[config.mk]
export PLATFORM = ihp-sg13g2
export DESIGN_NAME = rc_meas_sequencer_flat
export DESIGN_NICKNAME = d
export VERILOG_FILES = /design/src/rtl/rc_meas_sequencer_pkg.sv /design/src/rtl/rc_meas_sequencer_if.sv /design/src/rtl/rc_meas_sequencer_sync.sv /design/src/rtl/rc_meas_sequencer.sv /design/src/flat_wrapper.sv
export SDC_FILE = /design/constraint.sdc
export NUM_CORES = 1
export LEC_CHECK = 0
export BUFFER_PORTS_ARGS = -buffer_cell sg13g2_buf_2
export CAP_MARGIN = 10
export CORE_ASPECT_RATIO = 1.25
export CORE_UTILIZATION = 48
export CTS_CLUSTER_DIAMETER = 150
export DETAILED_ROUTE_END_ITERATION = 10
export PLACE_DENSITY = 0.66
export SYNTH_ARGS = -nofsm -noshare
export SYNTH_HDL_FRONTEND = slang
export SYNTH_HIERARCHICAL = 1
export SYNTH_SLANG_ARGS = --single-unit
[constraint.sdc]
create_clock -name clk -period 3.29 [get_ports clk]
set_input_delay 0.1645 -clock clk [delete_from_list [all_inputs] [get_ports clk]]
set_output_delay 0.1645 -clock clk [all_outputs]
set_load 0.005 [all_outputs]
[src/rtl/rc_meas_sequencer_pkg.sv]
// Shared types and constants for the RC time-to-digital measurement sequencer.
package rc_tdc_pkg;

  typedef enum logic [1:0] {
    IDLE,
    CHARGE,
    DISCHARGE,
    RESULT
  } state_e;

  localparam int unsigned CNT_W           = 24;
  localparam int unsigned DISCHARGE_SHIFT = 2;
  localparam logic [CNT_W-1:0] CNT_MAX    = '1;

endpackage

[src/rtl/rc_meas_sequencer_if.sv]
// Result handshake bundle between the sequencer and the resistance-calculation path.
interface rc_meas_sequencer_if #(
  parameter int unsigned CNT_W = 24
);
  logic             meas_valid;
  logic             meas_ready;
  logic [CNT_W-1:0] meas_count;
  logic             meas_overflow;

  modport master (output meas_valid, output meas_count, output meas_overflow, input meas_ready);
  modport slave  (input meas_valid, input meas_count, input meas_overflow, output meas_ready);
endinterface

[src/rtl/rc_meas_sequencer_sync.sv]
// Reset-to-0 multi-stage bit synchronizer for the asynchronous RC comparator.
module rc_sync #(
  parameter int unsigned STAGES = 2
) (
  input  logic clk,
  input  logic reset,
  input  logic d,
  output logic q
);

  logic [STAGES-1:0] sync_q;
  logic [STAGES-1:0] sync_d;

  always_comb begin
    sync_d = {sync_q[STAGES-2:0], d};
  end

  always_ff @(posedge clk) begin
    if (reset) begin
      sync_q <= '0;
    end else begin
      sync_q <= sync_d;
    end
  end

  assign q = sync_q[STAGES-1];

endmodule

[src/rtl/rc_meas_sequencer.sv]
// RC charge-time measurement sequencer: charge/discharge FSM, sample averaging, result handshake.
// Optional macro RC_AUTORUN_EN: after each result handshake restart charging instead of idling.
module rc_meas_sequencer #(
  parameter int unsigned      CNT_W         = rc_tdc_pkg::CNT_W,
  parameter int unsigned      AVG_LOG2      = 2,
  parameter logic [CNT_W-1:0] MIN_DISCHARGE = 1000,
  parameter int unsigned      SYNC_STAGES   = 2
) (
  input  logic                clk,
  input  logic                reset,
  input  logic                start,
  input  logic                step_input,
  output logic                step_set,
  output logic                busy,
  rc_meas_sequencer_if.master meas
);

  import rc_tdc_pkg::*;

  localparam int unsigned      ACC_W    = CNT_W + AVG_LOG2;
  localparam int unsigned      IDX_W    = AVG_LOG2 + 1;
  localparam int unsigned      X4_W     = CNT_W + DISCHARGE_SHIFT;
  localparam logic [CNT_W-1:0] CNT_ALL  = '1;
  localparam logic [IDX_W-1:0] IDX_LAST = IDX_W'(1 << AVG_LOG2);

  state_e           state_q, state_d;
  logic [CNT_W-1:0] timer_q, timer_d;
  logic [CNT_W-1:0] sample_q, sample_d;
  logic [ACC_W-1:0] acc_q, acc_d;
  logic [IDX_W-1:0] idx_q, idx_d;
  logic             ovf_q, ovf_d;
  logic [CNT_W-1:0] count_q, count_d;
  logic             movf_q, movf_d;

  logic             sin;
  logic [X4_W-1:0]  sample_x4;
  logic [CNT_W-1:0] scaled;
  logic [CNT_W-1:0] hold;
  logic [ACC_W-1:0] acc_sum;
  logic [IDX_W-1:0] idx_next;

  rc_sync #(.STAGES(SYNC_STAGES)) u_sync (
    .clk   (clk),
    .reset (reset),
    .d     (step_input),
    .q     (sin)
  );

  // Discharge hold scales with the last charge time, saturating rather than wrapping.
  always_comb begin
    sample_x4 = {sample_q, {DISCHARGE_SHIFT{1'b0}}};
    scaled    = (sample_x4[X4_W-1:CNT_W] != '0) ? CNT_ALL : sample_x4[CNT_W-1:0];
    hold      = (scaled > MIN_DISCHARGE) ? scaled : MIN_DISCHARGE;
    acc_sum   = acc_q + ACC_W'(sample_q);
    idx_next  = idx_q + IDX_W'(1);
  end

  always_comb begin
    state_d  = state_q;
    timer_d  = timer_q;
    sample_d = sample_q;
    acc_d    = acc_q;
    idx_d    = idx_q;
    ovf_d    = ovf_q;
    count_d  = count_q;
    movf_d   = movf_q;
    unique case (state_q)
      IDLE: begin
        if (start) begin
          state_d = CHARGE;
          timer_d = '0;
          acc_d   = '0;
          idx_d   = '0;
          ovf_d   = 1'b0;
        end
      end
      CHARGE: begin
        if (sin) begin
          sample_d = timer_q;
          timer_d  = '0;
          state_d  = DISCHARGE;
        end else if (timer_q == CNT_ALL) begin
          sample_d = CNT_ALL;
          ovf_d    = 1'b1;
          timer_d  = '0;
          state_d  = DISCHARGE;
        end else begin
          timer_d = timer_q + CNT_W'(1);
        end
      end
      DISCHARGE: begin
        if ((timer_q >= hold) && !sin) begin
          acc_d   = acc_sum;
          idx_d   = idx_next;
          timer_d = '0;
          if (idx_next == IDX_LAST) begin
            state_d = RESULT;
            count_d = CNT_W'(acc_sum >> AVG_LOG2);
            movf_d  = ovf_q;
          end else begin
            state_d = CHARGE;
          end
        end else if (timer_q != CNT_ALL) begin
          timer_d = timer_q + CNT_W'(1);
        end
      end
      RESULT: begin
        if (meas.meas_ready) begin
`ifdef RC_AUTORUN_EN
          state_d = CHARGE;
          timer_d = '0;
          acc_d   = '0;
          idx_d   = '0;
          ovf_d   = 1'b0;
`else
          state_d = IDLE;
`endif
        end
      end
      default: state_d = IDLE;
    endcase
  end

  always_ff @(posedge clk) begin
    if (reset) begin
      state_q  <= IDLE;
      timer_q  <= '0;
      sample_q <= '0;
      acc_q    <= '0;
      idx_q    <= '0;
      ovf_q    <= 1'b0;
      count_q  <= '0;
      movf_q   <= 1'b0;
    end else begin
      state_q  <= state_d;
      timer_q  <= timer_d;
      sample_q <= sample_d;
      acc_q    <= acc_d;
      idx_q    <= idx_d;
      ovf_q    <= ovf_d;
      count_q  <= count_d;
      movf_q   <= movf_d;
    end
  end

  // Outputs decode the registered state so a reset edge drops excitation immediately.
  assign step_set           = (state_q == CHARGE);
  assign busy               = (state_q != IDLE);
  assign meas.meas_valid    = (state_q == RESULT);
  assign meas.meas_count    = count_q;
  assign meas.meas_overflow = movf_q;

endmodule

[src/flat_wrapper.sv]
// flat-port wrapper written by rule: the top's interface ports become plain ports
module rc_meas_sequencer_flat import rc_tdc_pkg::*;
#(
  parameter int unsigned      CNT_W         = rc_tdc_pkg::CNT_W,
  parameter int unsigned      AVG_LOG2      = 2,
  parameter logic [CNT_W-1:0] MIN_DISCHARGE = 1000,
  parameter int unsigned      SYNC_STAGES   = 2
)
  (clk, reset, start, step_input, step_set, busy, meas_meas_valid, meas_meas_count, meas_meas_overflow, meas_meas_ready);
  rc_meas_sequencer_if #(.CNT_W(CNT_W)) meas_i ();
  input  logic clk;
  input  logic reset;
  input  logic start;
  input  logic step_input;
  output logic step_set;
  output logic busy;
  output wire logic [$bits(meas_i.meas_valid)-1:0] meas_meas_valid;
  output wire logic [$bits(meas_i.meas_count)-1:0] meas_meas_count;
  output wire logic [$bits(meas_i.meas_overflow)-1:0] meas_meas_overflow;
  input wire logic [$bits(meas_i.meas_ready)-1:0] meas_meas_ready;
  assign meas_meas_valid = meas_i.meas_valid;
  assign meas_meas_count = meas_i.meas_count;
  assign meas_meas_overflow = meas_i.meas_overflow;
  assign meas_i.meas_ready = meas_meas_ready;
  rc_meas_sequencer #(.CNT_W(CNT_W), .AVG_LOG2(AVG_LOG2), .MIN_DISCHARGE(MIN_DISCHARGE), .SYNC_STAGES(SYNC_STAGES)) u_core (.clk(clk), .reset(reset), .start(start), .step_input(step_input), .step_set(step_set), .busy(busy), .meas(meas_i));
endmodule
Word-level counts from Yosys, hierarchy flattened

Index checks and enable logic that the tools add are counted.
Widths: inputs -> output; s select.

Bits in registers: 107
Logic and storage cells: 69

Add/sub/neg operators: 3
Magnitude comparators: 2
Equal/unequal tests: 13
Mux-type cells: 27
Reductions and logical operators: 15

Operator list:

| cell                  | number |
|---|---|
| $mux 24               | 9 |
| $pmux 24 s3           | 1 |
| $mux 26               | 2 |
| $pmux 26 s2           | 1 |
| $add 26x24->26        | 1 |
| $add 24x1->24 const B | 1 |
| $eq 24x24->1 const B  | 1 |
| $ge 24x24->1          | 1 |
| $gt 24x10->1 const B  | 1 |
| $ne 24x24->1 const B  | 1 |
| $mux 2                | 6 |
| $reduce_bool 2->1     | 5 |
| $reduce_and 3->1      | 3 |
| $pmux 2 s4            | 1 |
| $reduce_and 4->1      | 2 |
| $mux 3                | 2 |
| $ne 2x1->1 const B    | 3 |
| $ne 3x1->1 const B    | 2 |
| $pmux 3 s2            | 1 |
| $eq 2x2->1 const B    | 2 |
| $ne 2x2->1 const B    | 2 |
| $add 3x1->3 const B   | 1 |
| $eq 3x3->1 const B    | 1 |
| $mux 1                | 3 |
| other kinds (7)       | 7 |

Longest topological paths before layout

Gate-level depths: netlist (run 1).

Depth in word-level cells: 8
Depth in mapped cells: 17

Modules after synthesis

The synthesis (run 1) kept the hierarchy.

Modules (own cells, without submodules):

| module            | times used | cells an instance | area an instance (µm²) | seq. area each (µm²) |
|---|---|---|---|---|
| rc_meas_sequencer | 1          | 1,008             | 13,579.9               | 5,143.8 |
| rc_sync           | 1          | 5                 | 123.4                  | 98.0 |

Worst setup path after synthesis (run 1)

Ideal clock, no wire load.

Path type: register to register
From: register u_core.sample_q[22]
To: register u_core.timer_q[15]
Data arrival time: 1.831 ns
Data required time: 3.164 ns
Slack: 1.333 ns
Cell stages (with the launch flop): 16
Path buffers: 3
Cell sequence: dfrbpq_1 -> buf_16 -> nor3_2 -> nand3_1 -> o21ai_1 -> a21oi_1 -> o21ai_1 -> a221oi_1 -> o21ai_1 -> nand3_1 -> mux2_1 -> buf_4 -> nor2_2 -> buf_8 -> nand3b_1 -> a21oi_1

Longest elaborated chain between the ends: 8
Elaborated cells on any way between the ends: 10
Classes of those cells: order compare (2); eq/ne (1); mux (4); reduce/logical (3)

Ends and longest elaborated chain:

| element                                                                 | RTL line                 | text |
|---|---|---|
| start: declaration                                                      | rc_meas_sequencer.sv:28  | `logic [CNT_W-1:0] sample_q, sample_d;` |
| start signal: assignment                                                | rc_meas_sequencer.sv:137 | `sample_q <= sample_d;` |
| $reduce_bool 2->1 *                                                     | rc_meas_sequencer.sv:52  | `scaled = (sample_x4[X4_W-1:CNT_W] != '0) ? CNT_ALL : sample_x4[CNT_W-1:0];` |
| $mux 24 *                                                               | rc_meas_sequencer.sv:52  |  |
| $gt 24x10->1                                                            | rc_meas_sequencer.sv:53  | `hold = (scaled > MIN_DISCHARGE) ? scaled : MIN_DISCHARGE;` |
| $mux 24 *                                                               | rc_meas_sequencer.sv:53  |  |
| $ge 24x24->1 *                                                          | rc_meas_sequencer.sv:92  | `if ((timer_q >= hold) && !sin) begin` |
| $logic_and 1x1->1 *                                                     | rc_meas_sequencer.sv:92  |  |
| $ne 3x1->1 (no source line) / $mux 24 (equally long branches)           | -                        |  |
| $reduce_and 3->1 (no source line) / $pmux 24 s3 (equally long branches) | -                        |  |
| end signal: assignment                                                  | rc_meas_sequencer.sv:136 | `timer_q <= timer_d;` |
| end: declaration                                                        | rc_meas_sequencer.sv:27  | `logic [CNT_W-1:0] timer_q, timer_d;` |

Every way passes the cells marked *; elsewhere a longest branch is shown, timed or not.
A chain may end at the register's enable or synchronous reset.

Final worst setup path (run 1)

From: register u_core.sample_q[0]
To: register u_core.count_q[20], in the netlist u_core/meas.meas_count[20]

Longest elaborated chain between the ends: 6
Elaborated cells on any way between the ends: 7
Classes of those cells: add/sub (1); order compare (2); mux (2); reduce/logical (2)

Ends and longest elaborated chain:

| element                           | RTL line                 | text |
|---|---|---|
| $mux 24                           | rc_meas_sequencer.sv:52  |  |
| $gt 24x10->1                      | rc_meas_sequencer.sv:53  |  |
| $mux 24                           | rc_meas_sequencer.sv:53  |  |
| $ge 24x24->1                      | rc_meas_sequencer.sv:92  |  |
| $logic_and 1x1->1                 | rc_meas_sequencer.sv:92  |  |
| $reduce_and 3->1 (no source line) | -                        |  |
| end signal: assignment            | rc_meas_sequencer.sv:141 | `count_q <= count_d;` |
| end: declaration                  | rc_meas_sequencer.sv:32  | `logic [CNT_W-1:0] count_q, count_d;` |

Several ways; a longest one is shown, not always the timed one.

==> results of run 1 <==
registers in the layout, summed over array words and instances (netlist names):
| signal | flops |
|---|---|
| u_core/ovf_q | 1 |
| u_core/sample_q | 24 |
| u_core/state_q | 2 |
| u_core/idx_q | 3 |
| u_core/timer_q | 24 |
| u_core/acc_q | 26 |
| u_core/u_sync/sync_q | 2 |
| u_core/meas.meas_count | 24 |
| u_core/meas.meas_overflow | 1 |
cell families after synthesis:
group | after synthesis
simple gates | 424
other cells | 2
xor+xnor | 51
compound gates | 262
flops | 107
buf+inv | 163
mux | 4
worst paths after layout:
path | startpoint | end | slack [ps]
max | u_core/sample_q[0] | u_core/meas.meas_count[20] | 670
min | meas_meas_ready | u_core/state_q[1] | 140
max reg2reg | u_core/sample_q[0] | u_core/meas.meas_count[20] | 670
min reg2reg | u_core/u_sync/sync_q[0] | u_core/u_sync/sync_q[1] | 260
per-layer routing:
metal,vias up,routed length (µm)
Metal4,2,741
Metal5,-,6
Metal3,136,11100
Metal1,3613,-
Metal2,3072,13500
cell usage after synthesis, types with 22 or more instances:
cell type  number  share of area
nor2_1        167          0.088
dfrbpq_1      107           0.38
o21ai_1       107          0.071
a21oi_1        84          0.056
nand2_1        65          0.034
buf_1          62          0.033
inv_1          47          0.019
xnor2_1        43          0.046
nand3_1        33          0.022
nor3_1         33          0.022
buf_2          32          0.021
a21o_1         25          0.023
a22oi_1        23          0.018
a221oi_1       22          0.023
what timing repair did:
action,4_1_cts,5_1_grt
endpoints found under the hold margin,2,0
endpoints found under the setup margin,0,0
resized for setup,0,0
hold buffers,2,0
worst max-delay path: stages, from the launching register on:
cell and delay, ps:
dfrbpq_1 240, and2_1 150, a221oi_1 100, o21ai_1 290, a22oi_1 190, a21o_1 170
o21ai_1 110, nand2_1 130, o21ai_1 290, nand2_1 220, a221oi_1 350, xor2_1 160
o21ai_1 100
metrics by stage:
| stage | utilization | hold WS, ps |
|---|---|---|
| 6_report | 0.538 | 142 |
| 5_1_grt | 0.538 | 150 |
| 4_1_cts | 0.538 | 125 |
| 3_5_place_dp | 0.509 | 252 |
| 3_3_place_gp | 0.509 | 249 |
| 2_1_floorplan | - | 217 |
area by class of cell:
| class | count | share of cell area |
|---|---|---|
| multi-input cells | 741 | 0.471 |
| flip-flops and latches | 107 | 0.349 |
| repair buffers | 111 | 0.0587 |
| tie cells | 107 | 0.0517 |
| clock buffers | 17 | 0.0499 |
| inverters | 48 | 0.0175 |
| clock inverters | 5 | 0.00181 |
power by group through the flow:
stage / combinational, mW / clock, mW / sequential (mW)
after floorplan: 0.140 / 0 / 1.79
after global placement: 0.161 / 0 / 1.80
after detailed placement: 0.163 / 0 / 1.80
after CTS: 0.165 / 1.15 / 1.78
after global routing: 0.190 / 1.20 / 1.78
final: 0.167 / 1.13 / 1.78
==> results.md, run 1 <==
- Status: complete, but fails checks
- Failing checks: max-fanout violations
- Clk pwr share: 0.366
- XOR/XNOR Fraction of Synth Area: 0.0540
- Routing usage on Metal3: 0.130
- GR Overflow Total: 0
- Final worst slack: 674 ps
- Cell Pwr Density: ~210 mW/mm²
- Initial antenna violation count: 0
- Placed inst area: around 0.014 mm²
- Core footprint: around 0.028 mm²
- Max cap viols: 0
- Number of routed nets with antenna violations: 0
- Synth unique cells: 38
- Setup violations, final: 0
- CP Capture Type: register
- Via density per instance: between 6 and 7
- H-tree Lvls: 4
- Port Buffers: 32
- Dpl hpwl: 19.9 mm
- Postcts setup bufs: 0
- Final WL: 25.4 mm
- Setup WS pre-CTS: between 700 and 800 ps
- Via count: between 6,000 and 7,000
- Finished Layout Cells: 1,136
- Inst Count DP: 1,112
- P_int: 2.56 mW
- Most common cell after layout, fill and taps aside: nor2_1
- Final Hold Viols: 0
- Max-fanout violation count: 1
- Hold path cells: 4
- Combinational share of power: 0.054
- Ys Warns: 5
- Num ports: 33
- CTS tree: done
- Later-pin clock latency in the skew report: around 300 ps
- Slew @ Worst Pin: 348 ps
- First-iteration detailed-routing DRC count: 376
- Slew Limit Fails: 0
- Initial core utilization: 0.491
- Cts bufs inserted: 17
- GPL Wtd Cong: 0.453
- Sequential share of the synthesized area: 0.383
- Post-route cell area: between 0.015 and 0.02 mm²
- Mux share of post-synthesis cell area: 0.00530
- Worst VDD drop: between 3 and 4 mV
- Post-synthesis compound-gate area fraction: 0.192
- Clock Tree Root: buf_8
- Multi-input gate area: 0.00707 mm²
- #FFs+latches synth: 107
- First-pass DRT Iterations: 4
- Fill count: 1,656
- Largest net degree at the start of global routing: 17
- Switch share: 0.168
- Number of diodes: 0
- Metal2 Resource Use GR: 0.207
- # DRC: 0
- Die height: 224 µm
- RSZ-0062 raised after global routing: false
- First-pass GRT wire length: 41.3 mm
- Arr. time, crit path: 2790 ps
- Post-synthesis simple-gate area fraction: 0.265
- Fraction of final layout cells sized beyond drive strength 1: 0.0546
- Flip-flop and latch area: 0.00524 mm²
- Critical path class: register to register
- Final TNS setup: 0 ps
- Class of the worst hold path: input pin to register
- Clk sink count: about 110
- Normalized max-slew margin: 0.861
- Main combinational cell family by area after synthesis: simple AND/OR/NAND/NOR gates
- Site Rows: 49
- Min Tclk post-route: 2620 ps
- Setup skew after layout: 7.80 ps
- Post-Syn Instances: 1,013
- Clk slew on worst S/H paths: approximately 30 ps
- Power Total: approximately 3.1 mW
- GR Util Metal4: 0.000620
- Nets@finish: 1,138
- Mapped cell area: 0.0137 mm²
- Type of origin of the critical path: register
- Main flop type after synthesis: dfrbpq_1
- Net Switching: 0.519 mW
- Die area: between 0.04 and 0.05 mm²
- Synth-to-Final Area Change: 9.55%
- Syn Area/Cell: ~14 µm²
- Final Cycle Share: 0.795
- Total track usage: 0.0828
- Reg2Reg Depth: 12
- Die Wd: ~190 µm
- Number of global-route vias before repair: around 6,700
- Grt peak-use layer: Metal2
- P_leak: between 800 and 900 nW
- Most frequent cells in the layout: nor2_1, o21ai_1, dfrbpq_1, tiehi, a21oi_1
- CP Max Fanout: 6
- Crit path required time: ~3500 ps
- Flop pwr share: 0.579
- Tapcells: 0
- Max frequency: 382 MHz
- Drt wl/cell: 22.4 µm
- Max Buffers Root-to-Sink: 2
(Power assumes the default switching activity.)
==> run 2, diff against run 1 <==
--- a/config.mk
+++ b/config.mk
@@ -11,7 +11,7 @@
 export CORE_UTILIZATION = 48
 export CTS_CLUSTER_DIAMETER = 150
 export DETAILED_ROUTE_END_ITERATION = 10
-export PLACE_DENSITY = 0.66
+export PLACE_DENSITY = 0.68
 export SYNTH_ARGS = -nofsm -noshare
 export SYNTH_HDL_FRONTEND = slang
 export SYNTH_HIERARCHICAL = 1
==> constraint.sdc (replaced) <==
create_clock -name clk -period 2.4 [get_ports clk]
set_input_delay 0.12 -clock clk [delete_from_list [all_inputs] [get_ports clk]]
set_output_delay 0.12 -clock clk [all_outputs]
set_load 0.005 [all_outputs]
==> run 2 against run 1 <==
Effect of this change: the flow still finishes with violations (max-fanout violations); register-to-register slack lost 520 ps; sequential power rose by 37%; highest routed layer unchanged; die area is the same; non-clock buffer count is 59 higher; sequential share of layout area decreased by 1.5 points; clock power up 36%; routed wire length up 1.1%; worst setup slack lost 520 ps; worst hold slack worse by 49 ps; via count is 2.3% higher.
==> results.md, run 2 (synthesis results as in run 1) <==
- Metal2 Resource Use GR: 0.207
- Net Switching: 0.710 mW
- Max-fanout violation count: 1
- Crit path required time: 2570 ps
- P_leak: 830 nW
- Slew @ Worst Pin: 285 ps
- CP Max Fanout: 5
- Worst VDD drop: 5.33 mV
- Min Tclk post-route: 2250 ps
- Status: complete, but fails checks
- Metal3 routed WL: approximately 11 mm
- Num ports: 33
- CTS tree: done
- Failing checks: max-fanout violations
- Metal4 Routed Length: 856 µm
- Flop pwr share: 0.574
- Final Cycle Share: 0.937
- First-iteration detailed-routing DRC count: 392
- Final Hold Viols: 0
- Combinational share of power: 0.064
- Arr. time, crit path: 2420 ps
- Number of routed nets with antenna violations: 0
- Tapcells: 0
- Class of the worst hold path: input pin to register
- Most common cell after layout, fill and taps aside: nor2_1
- Grt peak-use layer: Metal2
- Biggest register: u_core/acc_q
- CP Capture Type: register
- Critical path class: register to register
- Clk slew on worst S/H paths: about 30 ps
- # DRC: 0
- H-tree Lvls: 4
- Max cap viols: 0
- Total track usage: 0.0827
- CP Cell Sequence: nor4_2, nand3_1, buf_2, o21ai_1, a21oi_1, o21ai_1, a221oi_1, o21ai_1, buf_2, nand3_1, mux2_2, nor2_2, buf_2, buf_1, nand3_1, a21oi_1
- Core footprint: between 0.02 and 0.03 mm²
- Setup skew after layout: 9.28 ps
- Max Buffers Root-to-Sink: 2
- P_int: 3.54 mW
- First-pass DRT Iterations: 4
- GPL Wtd Cong: 0.464
- Type of origin of the critical path: register
- Final TNS setup: 0 ps
- Die height: around 220 µm
- Number of global-route vias before repair: 6,793
- Post-route cell area: 0.0157 mm²
- First-pass GRT wire length: about 40 mm
- Most frequent cells in the layout: nor2_1, o21ai_1, tiehi, dfrbpq_1, buf_1
- Power Total: 4.25 mW
- Die Wd: 186 µm
- Normalized max-slew margin: 0.886
- Placed inst area: 0.0147 mm²
- Dpl hpwl: roughly 20 mm
- GR Util Metal4: 0
- Initial antenna violation count: 0
- Finished Core Util: 0.563
- Crit path max-delay family: compound AO/OA/AOI/OAI gates
- Via count: around 7,000
- Final WL: 25.7 mm
- Cts bufs inserted: 17
- Site Rows: between 40 and 50
- Number of diodes: 0
- Switch share: 0.167
- Routing usage on Metal3: 0.130
- Setup violations, final: 0
- Clk pwr share: 0.362
- Slew Limit Fails: 0
- Port Buffers: 32
- WL Metal2: roughly 14 mm
- RSZ-0062 raised after global routing: true
- Synth-to-Final Area Change: 14.7%
- Via density per instance: 5.84
- Later-pin clock latency in the skew report: ~300 ps
- Clock Tree Root: buf_8
- Slowest CP cell: dfrbpq_2
- Fraction of final layout cells sized beyond drive strength 1: 0.0937
- GR Overflow Total: 0
- Crit path buffers/inverters: 4
- Cell Pwr Density: 270 mW/mm²
- Largest stage delay on the critical path: between 150 and 200 ps
- Max frequency: 445 MHz
- Nets@finish: ~1,200
- Number of flip-flops in the largest register: 26
- Largest net degree at the start of global routing: 17
- Drt wl/cell: 21.5 µm
- Initial core utilization: 0.491
- Clk sink count: 107
- Die area: 0.0417 mm²
==> run 2: changes by cell type in the layout (fill, tap and decap cells not counted), sizes merged <==
| cell | before | now |
|---|---|---|
| dlygate4sd3 | 2 | 1 |
| buf | 126 | 186 |
==> run 2: layout make-up <==
type	count	area, µm²
Tie cell	107	777
Clock inverter	5	27.2
Sequential cell	107	5250
Multi-Input combinational cell	741	7080
Timing Repair Buffer	170	1580
Inverter	48	263
Clock buffer	17	749
Fill cell	1592	12200
==> run 2: per-layer routing <==
metal / part of all wire / vias to the layer above
Metal1: - / 3737
Metal2: 0.53 / 3076
Metal3: 0.43 / 168
Metal4: 0.033 / 2
Metal5: 0.00027 / -
==> run 2: worst register-to-register path: cells and delay by family, from the launching register on <==
family | cells | stage delay (ps)
AOI/OAI and AO/OA | 6 | 700
muxes | 1 | 180
DFF | 1 | 190
and+or+nand+nor | 5 | 620
buffers and inverters | 4 | 430
==> run 2: worst paths after layout <==
kind	from	to	slack [ps]	cells after the start
setup / recovery	u_core/sample_q[18]	u_core/timer_q[6]	150	16
hold / removal	meas_meas_ready	u_core/state_q[1]	90	4
setup reg to reg	u_core/sample_q[18]	u_core/timer_q[6]	150	16
hold reg to reg	u_core/u_sync/sync_q[0]	u_core/u_sync/sync_q[1]	260	1
==> run 2: timing repair <==
action                     4_1_cts  5_1_grt
setup endpoints to repair        0       53
hold endpoints to repair         1        0
hold buffers                     1        0
resized for setup                0       16
setup buffers                    0       16
==> run 2: power groups by stage <==
stage | clock, mW | sequential, mW | combinational, mW
finish | 1.54 | 2.44 | 0.271
CTS | 1.57 | 2.44 | 0.252
global route | 1.63 | 2.44 | 0.303
detailed placement | 0 | 2.46 | 0.250
floorplan | 0 | 2.46 | 0.192
global placement | 0 | 2.46 | 0.249
==> run 2: metrics by stage <==
step                      hold WS, ps  cells  setup slack (ps)
after floorplan                   173   1118               443
after global placement            264   1156              94.6
after detailed placement          262   1156              63.7
after CTS                        80.8   1179              55.5
after global routing              103   1195             -36.7
final                            93.5   1195               152
==> run 3, diff against run 2 <==
--- a/config.mk
+++ b/config.mk
@@ -8,10 +8,9 @@
 export BUFFER_PORTS_ARGS = -buffer_cell sg13g2_buf_2
 export CAP_MARGIN = 10
 export CORE_ASPECT_RATIO = 1.25
-export CORE_UTILIZATION = 48
+export CORE_UTILIZATION = 40
 export CTS_CLUSTER_DIAMETER = 150
 export DETAILED_ROUTE_END_ITERATION = 10
-export PLACE_DENSITY = 0.68
 export SYNTH_ARGS = -nofsm -noshare
 export SYNTH_HDL_FRONTEND = slang
 export SYNTH_HIERARCHICAL = 1
==> constraint.sdc (replaced) <==
create_clock -name clk -period 2.4 [get_ports clk]
set_input_delay 0.24 -clock clk [delete_from_list [all_inputs] [get_ports clk]]
set_output_delay 0.24 -clock clk [all_outputs]
set_load 0.005 [all_outputs]
==> run 3 against run 2 <==
Effect of this change: the flow still finishes with violations (max-fanout violations); maximum frequency is 0.95% higher; worst setup slack better by 21 ps; combinational power is 2% higher; clock-buffer cell count stayed put; die area is 16% higher; first-iteration DRC count is 0.26% higher; via count is 0.60% lower; cell area is 0.12% lower; critical path depth is 2 lower; flip-flop and latch count stayed put; sequential share of layout area is 0.050 points higher; global-route usage is 0.98 points lower; critical path type unchanged.
==> results.md, run 3 (synthesis results as in run 1) <==
- Status: complete, but fails checks
- Failing checks: max-fanout violations
- Min-delay src: step_input
- Critical path class: register to register
- # DRC: 0
- Clk sink count: roughly 110
- Min Tclk post-route: roughly 2200 ps
- Finished Layout Cells: 1,192
- GR Overflow Total: 0
- Final Cycle Share: 0.928
- Site Rows: 54
- Setup skew after layout: between 6 and 7 ps
- Largest net degree at the start of global routing: 17
- Initial antenna violation count: 0
- Total track usage: 0.0729
- Via density per instance: 5.82
- Number of routed nets with antenna violations: 0
- H-tree Lvls: 4
- WL Metal2: 14.7 mm
- Nets@finish: roughly 1,200
- Class of the worst hold path: input pin to register
- P_leak: approximately 1200 nW
- Power Total: 4.27 mW
- CP Capture Type: register
- Normalized max-slew margin: 0.891
- Slew @ Worst Pin: 273 ps
- Metal4 Routed Length: 895 µm
- Clk slew on worst S/H paths: 30 ps
- Finished Core Util: 0.466
- Crit path required time: 2560 ps
- Later-pin clock latency in the skew report: 300 ps
- CP Max Fanout: 6
- Synth-to-Final Area Change: 14.6%
- Port Buffers: 32
- Inst Count DP: 1,155
- Setup violations, final: 0
- Hold Buf Count CTS: 0
- Die height: 242 µm
- Number of global-route vias before repair: 6,588
- Final worst slack: 173 ps
- RR Startpoint: u_core/timer_q[2]
- Max frequency: 449 MHz
- Worst hold slack: 93.5 ps
- Hold Path Sink: u_core/u_sync/sync_q[0]
- Number of flip-flops in the largest register: 26
- Number of diodes: 0
- Slew Limit Fails: 0
- Via count: 6,941
- Final Hold Viols: 0
- Biggest register: u_core/acc_q
- First-pass GRT wire length: approximately 41 mm
- RSZ-0062 raised after global routing: true
- Worst VDD drop: between 15 and 20 mV
- Reg2reg end: u_core/timer_q[23]
- Core footprint: 0.0337 mm²
- Reg2Reg Depth: 14
- Most frequent cells in the layout: nor2_1, o21ai_1, tiehi, dfrbpq_1, buf_1
- Type of origin of the critical path: register
- Multi-input gate area: 0.00708 mm²
- Max-fanout violation count: 1
- Fill count: 2,059
- Worst R2R Setup Slack: 170 ps
- Crit path launch: u_core/timer_q[2]
- Clock Tree Root: buf_8
- First-iteration detailed-routing DRC count: approximately 390
- Die Wd: 201 µm
- Hold path cells: 2
- Cts bufs inserted: 17
- CTS tree: done
- Setup WS pre-CTS: 57.2 ps
- First-pass DRT Iterations: 7
- Initial core utilization: 0.407
- Die area: 0.0485 mm²
- Num ports: 33
- Cell Pwr Density: 272 mW/mm²
- Drt wl/cell: 22.1 µm
- Most common cell after layout, fill and taps aside: nor2_1
- Final WL: 26.3 mm
- Max Buffers Root-to-Sink: 2
- Highest signal layer in the routed design: Metal4
- Dpl hpwl: 20.5 mm
- GPL Wtd Cong: about 0.44
- Arr. time, crit path: 2390 ps
- Flip-flop and latch area: 0.00525 mm²
- Tapcells: 0
- Max cap viols: 0
- Fraction of final layout cells sized beyond drive strength 1: 0.0898
- Metal3 routed WL: 10.7 mm
## run 3: cell count changes in the layout (fill, tap and decap cells not counted), moves of 2 or more
cell | before | now
buf_2 | 58 | 48
buf_1 | 93 | 97
buf_8 | 9 | 12
buf_4 | 9 | 11
## run 3: through the flow
step / area, µm² / setup TNS (ps)
floorplan: 14500 / 0
detailed placement: 14800 / 0
CTS: 15600 / 0
finish: 15700 / 0
global placement: 14800 / 0
global route: 15700 / -26.7
## run 3: cell type report
class                           instances  share of cell area
Clock buffer                           17              0.0477
Clock inverter                          5             0.00173
Inverter                               48              0.0167
Multi-Input combinational cell        741               0.451
Sequential cell                       107               0.334
Tie cell                              107              0.0494
Timing Repair Buffer                  167              0.0992
## run 3: worst max-delay path by stage
stage,to,depth (start not counted)
after floorplan,u_core/timer_q[15],15
after global placement,u_core/timer_q[20],16
after detailed placement,u_core/meas.meas_count[22],13
after CTS,u_core/timer_q[20],16
after global routing,u_core/acc_q[13],13
final,u_core/timer_q[23],14
## run 3: routing by layer
layer,vias to the layer above,track usage
Metal3,171,0.107
Metal1,3726,-
Metal5,-,0
Metal2,3044,0.192
Metal4,0,0
## run 3: worst max-delay path, cell delays in order, from the launching register on
cell      delay, ps
dfrbpq_1        240
and3_2          190
and4_1          200
and2_2          160
and2_1          140
nand2_2         100
nor3_2          150
and3_1          180
nand2_2          90
o21ai_1         160
buf_4           160
buf_1            90
buf_1            80
a21oi_1          40
nor3_1          110
## run 3: report_power, final
group	internal, mW	switching, mW
Clock	1.00	0.547
Combinational	0.108	0.169
Sequential	2.43	0.0115
Total	3.54	0.727
## run 3: what timing repair did
action / 4_1_cts / 5_1_grt
gates resized for setup: 0 / 11
setup endpoints to repair: 0 / 90
setup buffers: 0 / 15
hold endpoints to repair: 0 / 0
